==> config.mk <==
export PLATFORM = ihp-sg13g2
export DESIGN_NAME = alu_4bit_reg_flat
export DESIGN_NICKNAME = d
export VERILOG_FILES = /design/src/rtl/alu_4bit_reg_if.sv /design/src/rtl/alu_4bit_reg.sv /design/src/flat_wrapper.sv
export SDC_FILE = /design/constraint.sdc
export NUM_CORES = 1
export LEC_CHECK = 0
export ABC_AREA = 1
export BUFFER_PORTS_ARGS = -buffer_cell sg13g2_buf_2
export CAP_MARGIN = 10
export CORE_AREA = 25 25 88 91
export DETAILED_ROUTE_END_ITERATION = 6
export DIE_AREA = 0 0 113 116
export SLEW_MARGIN = 25
export SYNTH_ARGS = -nofsm -noshare
export SYNTH_HDL_FRONTEND = slang
export SYNTH_SLANG_ARGS = --single-unit
export TNS_END_PERCENT = 50
==> constraint.sdc <==
create_clock -name clk -period 1.1 [get_ports clk]
set_clock_uncertainty 0.1 [all_clocks]
set_input_delay 0.11 -clock clk [delete_from_list [all_inputs] [get_ports clk]]
set_output_delay 0.11 -clock clk [all_outputs]
set_load 0.02 [all_outputs]
==> src/rtl/alu_4bit_reg_if.sv <==
// Operand/opcode and result/flag bundle for the registered 4-bit ALU.
// master drives operands and observes results; slave is the ALU side.
interface alu_4bit_reg_if;
   logic       valid_in;
   logic [3:0] a;
   logic [3:0] b;
   logic [2:0] ALU_Sel;
   logic [3:0] ALU_Result;
   logic       Zero;
   logic       Carry;
   logic       Overflow;
   logic       valid_out;

   modport master (
      output valid_in, a, b, ALU_Sel,
      input  ALU_Result, Zero, Carry, Overflow, valid_out
   );

   modport slave (
      input  valid_in, a, b, ALU_Sel,
      output ALU_Result, Zero, Carry, Overflow, valid_out
   );
endinterface

==> src/rtl/alu_4bit_reg.sv <==
// Registered 4-bit ALU: eight arithmetic/logic/shift ops, one-cycle latency,
// with Zero/Carry/Overflow flags and a one-cycle valid_out pulse per capture.
module alu_4bit_reg (
   input logic            clk,
   input logic            rst,
   alu_4bit_reg_if.slave  bus
);
   localparam int unsigned W = 4;

   typedef enum logic [2:0] {
      OP_ADD = 3'b000,
      OP_SUB = 3'b001,
      OP_AND = 3'b010,
      OP_OR  = 3'b011,
      OP_XOR = 3'b100,
      OP_NOT = 3'b101,
      OP_SHL = 3'b110,
      OP_SHR = 3'b111
   } op_e;

   logic [W:0]   sum;
   logic [W:0]   diff;
   logic [W-1:0] res_c;
   logic         carry_c;
   logic         ovf_c;

   assign sum  = (W+1)'(bus.a) + (W+1)'(bus.b);
   // diff[W] doubles as the unsigned borrow (a < b)
   assign diff = (W+1)'(bus.a) - (W+1)'(bus.b);

   // Next result and flags for the current opcode
   always_comb begin
      res_c   = '0;
      carry_c = 1'b0;
      ovf_c   = 1'b0;
      unique case (op_e'(bus.ALU_Sel))
         OP_ADD: begin
            res_c   = sum[W-1:0];
            carry_c = sum[W];
            ovf_c   = (bus.a[W-1] == bus.b[W-1]) && (sum[W-1] != bus.a[W-1]);
         end
         OP_SUB: begin
            res_c   = diff[W-1:0];
            carry_c = diff[W];
            ovf_c   = (bus.a[W-1] != bus.b[W-1]) && (diff[W-1] != bus.a[W-1]);
         end
         OP_AND: res_c = bus.a & bus.b;
         OP_OR:  res_c = bus.a | bus.b;
         OP_XOR: res_c = bus.a ^ bus.b;
         OP_NOT: res_c = ~bus.a;
         OP_SHL: begin
            res_c   = {bus.a[W-2:0], 1'b0};
            carry_c = bus.a[W-1];
         end
         OP_SHR: begin
            res_c   = {1'b0, bus.a[W-1:1]};
            carry_c = bus.a[0];
         end
         default: res_c = '0;
      endcase
   end

   // Output registers; Zero resets high so it always agrees with ALU_Result
   always_ff @(posedge clk or posedge rst) begin
      if (rst) begin
         bus.ALU_Result <= '0;
         bus.Zero       <= 1'b1;
         bus.Carry      <= 1'b0;
         bus.Overflow   <= 1'b0;
         bus.valid_out  <= 1'b0;
      end else begin
         bus.valid_out <= bus.valid_in;
         if (bus.valid_in) begin
            bus.ALU_Result <= res_c;
            bus.Zero       <= (res_c == '0);
            bus.Carry      <= carry_c;
            bus.Overflow   <= ovf_c;
         end
      end
   end
endmodule

==> src/flat_wrapper.sv <==
// flat-port wrapper written by rule: the top's interface ports become plain ports
module alu_4bit_reg_flat 
  (clk, rst, bus_valid_in, bus_a, bus_b, bus_ALU_Sel, bus_ALU_Result, bus_Zero, bus_Carry, bus_Overflow, bus_valid_out);
  alu_4bit_reg_if bus_i ();
  input logic clk;
  input logic rst;
  input wire logic [$bits(bus_i.valid_in)-1:0] bus_valid_in;
  input wire logic [$bits(bus_i.a)-1:0] bus_a;
  input wire logic [$bits(bus_i.b)-1:0] bus_b;
  input wire logic [$bits(bus_i.ALU_Sel)-1:0] bus_ALU_Sel;
  output wire logic [$bits(bus_i.ALU_Result)-1:0] bus_ALU_Result;
  output wire logic [$bits(bus_i.Zero)-1:0] bus_Zero;
  output wire logic [$bits(bus_i.Carry)-1:0] bus_Carry;
  output wire logic [$bits(bus_i.Overflow)-1:0] bus_Overflow;
  output wire logic [$bits(bus_i.valid_out)-1:0] bus_valid_out;
  assign bus_i.valid_in = bus_valid_in;
  assign bus_i.a = bus_a;
  assign bus_i.b = bus_b;
  assign bus_i.ALU_Sel = bus_ALU_Sel;
  assign bus_ALU_Result = bus_i.ALU_Result;
  assign bus_Zero = bus_i.Zero;
  assign bus_Carry = bus_i.Carry;
  assign bus_Overflow = bus_i.Overflow;
  assign bus_valid_out = bus_i.valid_out;
  alu_4bit_reg u_core (.clk(clk), .rst(rst), .bus(bus_i));
endmodule
=== Word level (Yosys, flattened, before mapping) ===
Index checks and enable logic that the tools add are counted.

* Register bits: 8
* Bits in latches: 0
* Memory bits (writable): 0
* ROM bits: 0
* Input bits: 14
* Word-level logic and storage cells: 29
* Memories kept: 0

* Add/sub/neg operators: 2
* $mul: 0
* Divide/modulo/power cells: 0
* Magnitude comparators: 0
* Equality and inequality tests: 11
* Shifts and indexed selects: 0
* Muxes and demuxes: 3
* Bitwise operators: 4
* Reductions and logical operators: 4

{| class="wikitable"
|+ Operators with widths
! cell !! number
|-
| one-hot mux 4 bit (8 select lines) || 1
|-
| equality test 3 bit, second input constant || 4
|-
| equality test 3 x 2 -> 1 bit, second input constant || 2
|-
| adder 4 x 4 -> 5 bit || 1
|-
| subtractor 4 x 4 -> 5 bit || 1
|-
| AND 4 bit || 1
|-
| logical NOT 4 bit || 1
|-
| inverter 4 bit || 1
|-
| OR 4 bit || 1
|-
| one-hot mux 1 bit (4 select lines) || 1
|-
| bitwise XOR 4 bit || 1
|-
| equality test 3 x 1 -> 1 bit, second input constant || 1
|-
| logical NOT 3 bit || 1
|-
| != test 1 bit || 3
|-
| logical AND 1 bit || 2
|-
| one-hot mux 1 bit (2 select lines) || 1
|-
| equality test 1 bit || 1
|}

=== Longest topological paths before layout ===
Gate-level depths: netlist (run 1).

* Depth after elaboration: 4
* Mapped depth: 11

=== Worst setup path before layout (run 1) ===
OpenSTA, ideal clock, no wires.

* Kind: input-to-reg
* From: input port bus_a[2]
* To: register u_core.bus.Zero (netlist name)
* Setup time: 118 ps
* Arrival: 792 ps
* Required time: 882 ps
* Slack: 90 ps
* Cell stages on the path: 9
* Path buffers: 1
* Path through: buf_8 -> xor2_1 -> nand3_1 -> nand3b_1 -> nand2_2 -> nor2b_2 -> nand2_2 -> nor2_2 -> nor2b_1

* Cells in the longest elaborated chain, start to end: 3

{| class="wikitable"
|+ RTL lines
! item !! line !! source
|-
| from (decl) || flat_wrapper.sv:8 || <nowiki>input wire logic [$bits(bus_i.a)-1:0] bus_a;</nowiki>
|-
| subtractor 4 x 4 -> 5 bit (tied with other cells) || alu_4bit_reg.sv:29 || <nowiki>assign diff = (W+1)'(bus.a) - (W+1)'(bus.b);</nowiki>
|-
| one-hot mux 4 bit (8 select lines) * || alu_4bit_reg.sv:36 || <nowiki>unique case (op_e'(bus.ALU_Sel))</nowiki>
|-
| logical NOT 4 bit * || alu_4bit_reg.sv:75 || <nowiki>bus.Zero <= (res_c == '0);</nowiki>
|}

Mark *: on every way between the ends. The rest lies on a longest branch, timed or not.
A chain may end at the register's enable or synchronous reset.

=== Worst setup path in the final report (run 1) ===
* From: input port bus_ALU_Sel[0]
* To: register u_core.bus.Zero (netlist name)

* Cells in the longest elaborated chain, start to end: 3

{| class="wikitable"
|+ RTL lines
! item !! line !! source
|-
| from (decl) || flat_wrapper.sv:10 || <nowiki>input wire logic [$bits(bus_i.ALU_Sel)-1:0] bus_ALU_Sel;</nowiki>
|-
| equality test 3 bit (tied with other cells) || alu_4bit_reg.sv:36 ||
|-
| one-hot mux 4 bit (8 select lines) * || alu_4bit_reg.sv:36 ||
|-
| logical NOT 4 bit * || alu_4bit_reg.sv:75 ||
|}

Marked as above.

==> results of run 1 <==
==> tightest hold or removal path: cells and delay by family <==
kind	cells	cell delay, ns
AO/OA/AOI/OAI	1	0.03
buffers and inverters	1	0.09
AND/OR/NAND/NOR	1	0.07
==> area by class of cell <==
class                           instances  area, sq um  share of cell area [%]
Sequential cell                         8        391.9                   20.17
Clock buffer                            3        27.22                   1.401
Multi-Input combinational cell        111        979.8                   50.42
Timing Repair Buffer                   53        435.5                   22.41
Inverter                               20        108.9                   5.602
==> per-stage QoR <==
stage	power, W	instance area (sq um)
3_3_place_gp	0.0006883	1912
5_1_grt	0.0008553	1943
6_report	0.0008016	1943
4_1_cts	0.0008067	1940
2_1_floorplan	0.0005863	1522
3_5_place_dp	0.0006957	1912
==> worst max-delay path by stage <==
stage,startpoint,to,slack [ns]
2_1_floorplan,bus_a[2],u_core.bus.Zero$_DFFE_PP1P_,0.09
3_3_place_gp,bus_ALU_Sel[0],u_core.bus.Zero$_DFFE_PP1P_,-0.02
3_5_place_dp,bus_ALU_Sel[0],u_core.bus.Zero$_DFFE_PP1P_,-0.08
4_1_cts,bus_ALU_Sel[0],u_core.bus.Zero$_DFFE_PP1P_,0.08
5_1_grt,bus_ALU_Sel[0],u_core.bus.Zero$_DFFE_PP1P_,0.03
6_report,bus_ALU_Sel[0],u_core.bus.Zero$_DFFE_PP1P_,0.11
==> layout by cell type, fill, tap and decap left out, drive strengths merged <==
cell / count
nor3: 9
nor2: 20
o21ai: 6
a221oi: 1
xnor2: 2
inv: 20
and2: 1
nand2b: 3
mux2: 1
buf: 56
xor2: 1
a22oi: 2
dfrbpq: 8
nand2: 31
nand3: 14
nand3b: 1
a21oi: 13
nor2b: 6
==> sequential cells by signal, summed over array words and instances, names as in the netlist <==
| signal | flops |
|---|---|
| u_core.bus.Carry | 1 |
| u_core.bus.Overflow | 1 |
| u_core.bus.Zero | 1 |
| u_core.bus.valid_out | 1 |
| u_core.bus.ALU_Result | 4 |
==> routing by layer <==
| metal | up-vias | part of all wire (%) |
|---|---|---|
| Metal2 | 408 | 57 |
| Metal5 | - | 0 |
| Metal4 | 0 | 1.9 |
| Metal1 | 572 | - |
| Metal3 | 20 | 41 |
==> kinds of logic (layout without fill, tap and decap cells) <==
family	Yosys count	in the layout
buffers and inverters	23	76
and+or+nand+nor	85	85
xor gates and xnor gates	3	3
DFF	8	8
muxes	1	1
AOI/OAI and AO/OA	22	22
==> where the power goes <==
part	internal (W)	switching (W)	total, W
logic	0.000108	0.000148	0.000256
clock network	0.0000538	0.0000578	0.000112
registers	0.000425	0.00000897	0.000434
==> timing repair <==
action | CTS | global route
hold buffers | 0 | 0
setup endpoints to repair | 0 | 1
gates resized for setup | 0 | 1
==> flow_summary.toml, run 1 <==
[drt]
route.final.wire_length_mm = 3.483
viasPerCell = 5.128
remaining_drc_errors = 0
antenna_violating_nets_post_route = 0
drt-metal2-wl_mm = 1.983
metal3RoutedLength_mm = 1.432
drt-pass1-iter-count = 4
initialDrtViolationCount = 55
routedWlPerCell_um = 17.86
metal4WireLength_um = 67
routed_via_count = 1000

[synthesis]
post_synth_top_cells = "nand2_1 (28), inv_1 (20), nor2_1 (19)"
synth.top_cell.area_share_pct = 25.75
synth-compound-area-share_pct = 14.06
synth_simple_gate_area_share_pct = 46.01
mappedNetlistArea_sq_mm = 0.001522
synthDistinctLibCells = 24
post_synth_mux_area_share_pct = 1.192
synth_comb_area_leader = "simple AND/OR/NAND/NOR gates"
post-synth-top-count-cell = "nand2_1"
synth_area_leaders = "dfrbpq_1 (26%), nand2_1 (13%), nor2_1 (9.1%)"
seq_area_frac_synth_pct = 25.75
yosysWarnings = 1
mappedNetlistNets = 156
synth-seq-cells = 8
synth-xor-area-share_pct = 2.861
postSynth.topFlopCell = "dfrbpq_1"
yosysTopAreaCell = "dfrbpq_1"
netlist_instances = 142
postSynthAreaPerCell_sq_um = 10.72

[sta]
holdWs_ns = 0.07638
fmaxAchievable_mhz = 1014
period_minus_slack_ns = 0.9863
timing.setup.tns_ns = 0
final_critical_path_setup_slack_ns = 0.1137
timing_worst_slew_pin_value_ns = 0.2075
report.final.hold_viol_count = 0
fanout_violations = 0
slew_headroom_pct = 91.73
finalSetupViolCount = 0
finalCritPeriodShare_pct = 89.66
final_max_slew_viol_count = 0
rsz_0062_raised_after_global_routing = "false"

[worst_hold_path]
holdPathEnd = "u_core.bus.Carry$_DFFE_PP0P_"
hold_path.class = "input pin to flip-flop"
holdCritStartpoint = "bus_valid_in"
holdPathStages = 3

[clock_tree]
post_cts_repair_setup_buffers = 0
htreeDepth = 1
cts_root_buffer = "buf_2"
tritoncts = "built"
clock-sinks = 8
worst_setup_hold_path_clk_slew_ns = 0.04
tritoncts.num_buffers = 3
clock_tree.buffer_depth = 2
clk_latency_ns = 0.15

[global_routing]
grt_antenna_before_repair = 0
use_metal4_pct = 0.2110
grtUsageTotal_pct = 3.890
grt_first_pass_wirelength_mm = 5.918
gr-max-usage-layer = "Metal2"
largest_net_degree_at_the_start_of_global_routing = 9
globalRoute.totalOverflow = 0
groute.layer.metal3.usage_pct = 5.739
grt.metal2_usage_pct = 10.06
first_global_vias = 1023

[placed_design]
placement.setup.worst_slack_ns = -0.07548
dp_cells = 192
gpl.final_weighted_congestion = 0.4937
post-dp-hpwl_mm = 3.100
port-buffer-count = 21

[floorplanning]
die_w_um = 113
coreArea_sq_mm = 0.004010
num_io_pins = 22
die_h_um = 116
tap-cell-count = 0
initial_core_util_pct = 37.96
die-area_sq_mm = 0.01311
placementRows = 17

[worst_setup_path]
r2r_cells = 3
worstSetupPathDepth = 11
endpoint_kind = "flip-flop"
cp.buffers_inverters = 2
crit_fanout = 6
critical_path.reg2reg.startpoint = "u_core.bus.Zero$_DFFE_PP1P_"
critPathArrivalTime_ns = 0.93
ff2ff_setup_slack_ns = 0.54
max_stage_delay_ns = 0.10
end_of_the_worst_register_to_register_path = "u_core.bus.Zero$_DFFE_PP1P_"
critical-path-top-delay-family = "simple AND/OR/NAND/NOR gates"
worst_setup_path_start_kind = "input pin"
setup.worst_path.class = "input pin to flip-flop"
crit_required_ns = 1.04
crit_path_top_delay_cell = "nand2_1"
crit_chain = "buf_2 -> inv_1 -> nand2_1 -> nor2_2 -> and2_1 -> nor3_1 -> nand2_1 -> a21oi_2 -> nand2_2 -> nor2_2 -> nor2b_1"

[power]
leakage_nw = 132.6
vdd.ir_drop.worst_mv = 2.372
power_per_cell_area_mw_per_mm2 = 412.5

[finish]
nets = 211
share_of_final_layout_standard_cells_stronger_than_drive_strength_1_pct = 17.95
filler_cells = 276
final_core_util_pct = 48.46
syn_to_final_growth_pct = 27.65
final_instance_count_without_filler_cells = 195
num_antenna_cells = 0

[job]
cap_viol_max_count = 0

[outcome]
run_status = "finished clean"
(Power assumes the default switching activity.)
==> inputs of run 2 (changes only) <==
--- a/config.mk
+++ b/config.mk
@@ -6,11 +6,11 @@
 export NUM_CORES = 1
 export LEC_CHECK = 0
 export ABC_AREA = 1
-export BUFFER_PORTS_ARGS = -buffer_cell sg13g2_buf_2
 export CAP_MARGIN = 10
 export CORE_AREA = 25 25 88 91
 export DETAILED_ROUTE_END_ITERATION = 6
 export DIE_AREA = 0 0 113 116
+export DONT_BUFFER_PORTS = 1
 export SLEW_MARGIN = 25
 export SYNTH_ARGS = -nofsm -noshare
 export SYNTH_HDL_FRONTEND = slang
==> constraint.sdc (replaced) <==
create_clock -name clk -period 1.2 [get_ports clk]
set_clock_uncertainty 0.1 [all_clocks]
set_input_delay 0.12 -clock clk [delete_from_list [all_inputs] [get_ports clk]]
set_output_delay 0.12 -clock clk [all_outputs]
set_load 0.02 [all_outputs]
==> run 2 against run 1 <==
Net effect:
- design area down 21%
- wire length down 7.4%
- critical endpoint unchanged
- register-to-register slack better by 0.02 ns
- via count down 11%
- critical path depth down 1
==> flow_summary.toml, run 2 (same netlist as run 1, synthesis figures left out) <==
[worst_setup_path]
end_of_the_worst_register_to_register_path = "u_core.bus.Zero$_DFFE_PP1P_"
ff2ff_setup_slack_ns = 0.56
r2r_cells = 3
crit_path_frequent_cell = "nand2_1"
endpoint_kind = "flip-flop"
max_stage_delay_ns = 0.12
cp.buffers_inverters = 0
crit_path_top_delay_cell = "nand2_1"
crit_fanout = 4
critPathArrivalTime_ns = 0.86
setup.worst_path.class = "input pin to flip-flop"
crit_required_ns = 1.14
critical-path-top-delay-family = "simple AND/OR/NAND/NOR gates"
worst_setup_path_start_kind = "input pin"
crit_chain = "xnor2_1 -> nand2_1 -> nand2_1 -> nand2_1 -> nand2_1 -> nand2_1 -> nand3_1 -> nand2_2 -> nor2_2 -> nor2b_1"
critical_path.reg2reg.startpoint = "u_core.bus.Zero$_DFFE_PP1P_"

[finish]
num_antenna_cells = 0
nets = 160
most_common_library_cell_in_the_layout_ignoring_fill_and_taps = "nand2_1"
commonest_cells_after_routing_fill_and_taps_aside = "nand2_1 (28), inv_1 (20), nor2_1 (19)"
share_of_final_layout_standard_cells_stronger_than_drive_strength_1_pct = 6.250
syn_to_final_growth_pct = 0.3572
largest_register_ffs = 4
largest-register = "u_core.bus.ALU_Result"

[floorplanning]
tap-cell-count = 0
placementRows = 17
die_w_um = 113
initial_core_util_pct = 37.96
die_h_um = 116
coreArea_sq_mm = 0.004010
die-area_sq_mm = 0.01311
num_io_pins = 22

[drt]
remaining_drc_errors = 0
antenna_violating_nets_post_route = 0
routedWlPerCell_um = 22.40
routed_via_count = 886
drt-pass1-iter-count = 4
route.final.wire_length_mm = 3.226
viasPerCell = 6.153
initialDrtViolationCount = 47

[clock_tree]
htreeDepth = 1
worst_setup_hold_path_clk_slew_ns = 0.04
tritoncts = "built"
postCtsResizedCells = 0
clk_latency_ns = 0.15
cts_root_buffer = "buf_2"
tritoncts.num_buffers = 3
clock_tree.buffer_depth = 2
clock-sinks = 8

[global_routing]
largest_net_degree_at_the_start_of_global_routing = 13
grt_antenna_before_repair = 0
grt_first_pass_wirelength_mm = 5.205
globalRoute.totalOverflow = 0
first_global_vias = 848
grtUsageTotal_pct = 3.507

[worst_hold_path]
holdPathEnd = "u_core.bus.ALU_Result[0]$_DFFE_PP0P_"
hold_path.class = "input pin to flip-flop"
holdPathStages = 1
holdCritStartpoint = "bus_valid_in"

[sta]
period_minus_slack_ns = 0.9238
timing.setup.tns_ns = 0
rsz_0062_raised_after_global_routing = "false"
report.final.hold_viol_count = 0
fmaxAchievable_mhz = 1082
finalCritPeriodShare_pct = 76.99
final_critical_path_setup_slack_ns = 0.2762
final_max_slew_viol_count = 0
timing_worst_slew_pin_value_ns = 0.2891
slew_headroom_pct = 88.47
fanout_violations = 0
finalSetupViolCount = 0

[placed_design]
port-buffer-count = 0
gpl.final_weighted_congestion = 0.4997
placement.setup.worst_slack_ns = 0.1078
post-dp-hpwl_mm = 2.714

[outcome]
run_status = "finished clean"

[power]
leakage_nw = 156.9
net-switching-power_w = 0.0001651
power_per_cell_area_mw_per_mm2 = 430.8
power_frac_clock_pct = 15.5
p_int_w = 0.0004929
comb_power_share_pct = 20.7
vdd.ir_drop.worst_mv = 1.103
power.share.switching_pct = 25.09
power.share.sequential_pct = 63.7

[job]
cap_viol_max_count = 0
[run 2: final cells by class]
cell class	instances	area, sq um
fill	283	2482
multi-input combinational	111	976.1
sequential	8	391.9
inverter	20	108.9
clock buffer	3	27.22
timing repair buffer	2	23.59
[run 2: worst reg2reg max path, stage by stage (launching register included)]
cell	delay (ns)
dfrbpq_1	0.17
inv_1	0.11
nand2_1	0.08
nor2b_1	0.07
[run 2: how the worst max path moves through the flow]
stage,startpoint,endpoint,slack [ns],cells after the start
floorplan,bus_a[2],u_core.bus.Zero$_DFFE_PP1P_,0.18,9
detailed placement,bus_b[1],u_core.bus.Zero$_DFFE_PP1P_,0.11,10
finish,bus_b[1],u_core.bus.Zero$_DFFE_PP1P_,0.28,10
global placement,bus_b[1],u_core.bus.Zero$_DFFE_PP1P_,0.13,10
CTS,bus_b[1],u_core.bus.Zero$_DFFE_PP1P_,0.27,10
global route,bus_b[1],u_core.bus.Zero$_DFFE_PP1P_,0.15,10
[run 2: power by group through the flow]
stage | Combinational [W] | Clock, W | Sequential [W]
floorplan | 0.000120 | 0 | 0.000417
global placement | 0.000132 | 0 | 0.000425
detailed placement | 0.000133 | 0 | 0.000426
CTS | 0.000137 | 0.000106 | 0.000422
global route | 0.000159 | 0.000116 | 0.000423
finish | 0.000136 | 0.000102 | 0.000419
[run 2: per-layer routing]
layer | global-route usage [%] | up-vias | routed length, um
Metal1 | - | 469 | -
Metal3 | 5.347 | 10 | 1400
Metal2 | 9.037 | 407 | 1797
Metal4 | 0 | 0 | 28
Metal5 | 0 | - | 0
[run 2: metrics by stage]
step                total power [W]  utilization [%]  instance area (sq um)  std cells  hold slack (ns)
floorplan                 0.0005374                -                   1522        142          0.05223
global placement          0.0005570            37.01                   1484        140          0.05762
detailed placement        0.0005594            37.01                   1484        140          0.05693
CTS                       0.0006646            38.10                   1528        144          0.01166
global route              0.0006981            38.10                   1528        144          0.01256
finish                    0.0006582            38.10                   1528        144          0.01117
[run 2: what timing repair did]
item,CTS,global route
hold endpoints to repair,4,0
setup buffers,0,0
hold buffers,1,0
setup endpoints to repair,0,0
==> inputs of run 3 (changes only) <==
==> constraint.sdc (replaced) <==
create_clock -name clk -period 0.85 [get_ports clk]
set_clock_uncertainty 0.1 [all_clocks]
set_input_delay 0.085 -clock clk [delete_from_list [all_inputs] [get_ports clk]]
set_output_delay 0.085 -clock clk [all_outputs]
set_load 0.02 [all_outputs]
==> run 3 against run 2 <==
Net effect:
- clock power is 42% higher
- non-clock buffer count up 37
- design area grew 22%
- wire length up 13%
- hold slack hardly changed
- clock-buffer cell count is the same
- critical path depth grew 1
- highest routed layer unchanged
- global-route usage increased by 0.41 points
- power up 51%
==> flow_summary.toml, run 3 (same netlist as run 1, synthesis figures left out) <==
[outcome]
run_status = "finished clean"

[finish]
largest_register_ffs = 4
filler_cells = 273
syn_to_final_growth_pct = 22.17
most_common_library_cell_in_the_layout_ignoring_fill_and_taps = "buf_1"
num_antenna_cells = 0
commonest_cells_after_routing_fill_and_taps_aside = "buf_1 (36), inv_1 (20), nand2_1 (18), nor2_1 (18), nand3_1 (14)"
layout.area.seq_sq_um = 391.9
area_of_the_multi_input_gates_sq_mm = 0.001031
largest-register = "u_core.bus.ALU_Result"
nets = 197
share_of_final_layout_standard_cells_stronger_than_drive_strength_1_pct = 13.26

[floorplanning]
tap-cell-count = 0
initial_core_util_pct = 37.96
die_h_um = 116
die-area_sq_mm = 0.01311
placementRows = 17
num_io_pins = 22
die_w_um = 113
coreArea_sq_mm = 0.004010

[drt]
drt-pass1-iter-count = 4
initialDrtViolationCount = 76
remaining_drc_errors = 0
route.final.wire_length_mm = 3.634
routed_via_count = 1020
viasPerCell = 5.635
routedWlPerCell_um = 20.08
antenna_violating_nets_post_route = 0

[worst_setup_path]
crit_chain = "nor2_1 -> inv_1 -> nand3_1 -> buf_4 -> nand2_1 -> nand2_1 -> nand2_1 -> a21oi_2 -> nand2_2 -> nor2_2 -> nor2b_1"
critical_path.reg2reg.startpoint = "u_core.bus.Zero$_DFFE_PP1P_"
crit_path_frequent_cell = "nand2_1"
cp.buffers_inverters = 2
critPathArrivalTime_ns = 0.79
endpoint_kind = "flip-flop"
crit_required_ns = 0.79
max_stage_delay_ns = 0.10
worstSetupStartpoint = "bus_b[1]"
critical-path-top-delay-family = "simple AND/OR/NAND/NOR gates"
crit_fanout = 5
crit_path_top_delay_cell = "buf_4"
setup.worst_path.class = "input pin to flip-flop"
worst_setup_path_start_kind = "input pin"

[sta]
timing.setup.tns_ns = 0
holdWs_ns = 0.01082
final_critical_path_setup_slack_ns = 0.003086
slew_headroom_pct = 90.05
rsz_0062_raised_after_global_routing = "true"
period_minus_slack_ns = 0.8469
report.final.hold_viol_count = 0
fanout_violations = 0
timing_worst_slew_pin_value_ns = 0.2496
finalSetupViolCount = 0
finalCritPeriodShare_pct = 99.64
fmaxAchievable_mhz = 1181
final_max_slew_viol_count = 0

[clock_tree]
clk_latency_ns = 0.15
cts_root_buffer = "buf_2"
clock-sinks = 8
tritoncts = "built"
clock_tree.buffer_depth = 2
worst_setup_hold_path_clk_slew_ns = 0.05
tritoncts.num_buffers = 3
htreeDepth = 1

[worst_hold_path]
holdCritStartpoint = "bus_valid_in"
hold_path.class = "input pin to flip-flop"

[global_routing]
largest_net_degree_at_the_start_of_global_routing = 13
gr-max-usage-layer = "Metal2"
groute.layer.metal3.usage_pct = 5.627
globalRoute.totalOverflow = 0
grt_antenna_before_repair = 0
grt.metal2_usage_pct = 10.55
first_global_vias = 953
grt_first_pass_wirelength_mm = 5.911
use_metal4_pct = 0
grtUsageTotal_pct = 3.922

[placed_design]
post-dp-hpwl_mm = 2.953
gpl.final_weighted_congestion = 0.5023
placement.setup.worst_slack_ns = -0.2513
port-buffer-count = 0

[power]
net-switching-power_w = 0.0002591
power_per_cell_area_mw_per_mm2 = 536.1
p_int_w = 0.0007377
power.share.sequential_pct = 59.3
vdd.ir_drop.worst_mv = 2.596
leakage_nw = 139.5
comb_power_share_pct = 26.2
power_frac_clock_pct = 14.5
power.share.switching_pct = 25.99

[job]
cap_viol_max_count = 0
[run 3: worst reg2reg max path: stages, from the launching register on]
cell and delay (ns):
dfrbpq_1 0.18, inv_1 0.09, nand2_1 0.06, nor2b_1 0.09
[run 3: final timing paths]
path	end	slack, ns	cells past startpoint
worst max-delay path	u_core.bus.Zero$_DFFE_PP1P_	0.003	11
worst max register to register	u_core.bus.Zero$_DFFE_PP1P_	0.21	3
min in group asynchronous	u_core.bus.ALU_Result[1]$_DFFE_PP0P_	0.14	1
worst min register to register	u_core.bus.ALU_Result[1]$_DFFE_PP0P_	0.27	2
max in group asynchronous	u_core.bus.Carry$_DFFE_PP0P_	0.49	1
worst min-delay path	u_core.bus.ALU_Result[1]$_DFFE_PP0P_	0.01	2
[run 3: power by group through the flow]
| stage | clock network (W) | logic [W] | registers (W) |
|---|---|---|---|
| after CTS | 0.000145 | 0.000245 | 0.000595 |
| after global placement | 0 | 0.000226 | 0.000599 |
| final | 0.000145 | 0.000261 | 0.000591 |
| after floorplan | 0 | 0.000174 | 0.000589 |
| after detailed placement | 0 | 0.000232 | 0.000601 |
| after global routing | 0.000157 | 0.000296 | 0.000598 |
[run 3: metal layers]
layer	routed length [um]	share of wire [%]
Metal5	0	0
Metal4	135	3.7
Metal2	1920	53
Metal3	1578	43
[run 3: layout make-up]
type | instances | share of cell area (%)
multi-input combinational | 111 | 55.41
timing repair buffer | 39 | 16.20
clock buffer | 3 | 1.463
inverter | 20 | 5.854
sequential | 8 | 21.07
[run 3: through the flow]
stage / utilization, % / instances / instance area [sq um] / total power, W
2_1_floorplan: - / 142 / 1544 / 0.0007632
3_3_place_gp: 42.85 / 171 / 1718 / 0.0008244
3_5_place_dp: 42.85 / 171 / 1718 / 0.0008328
4_1_cts: 44.39 / 175 / 1780 / 0.0009849
5_1_grt: 46.38 / 181 / 1860 / 0.001051
6_report: 46.38 / 181 / 1860 / 0.0009969
[run 3: what timing repair did]
item / CTS / global route
gates resized for setup: 4 / 9
setup buffers: 0 / 6
pin swaps: 0 / 10
endpoints found under the setup margin: 4 / 6
hold buffers: 1 / 0
hold endpoints to repair: 5 / 0
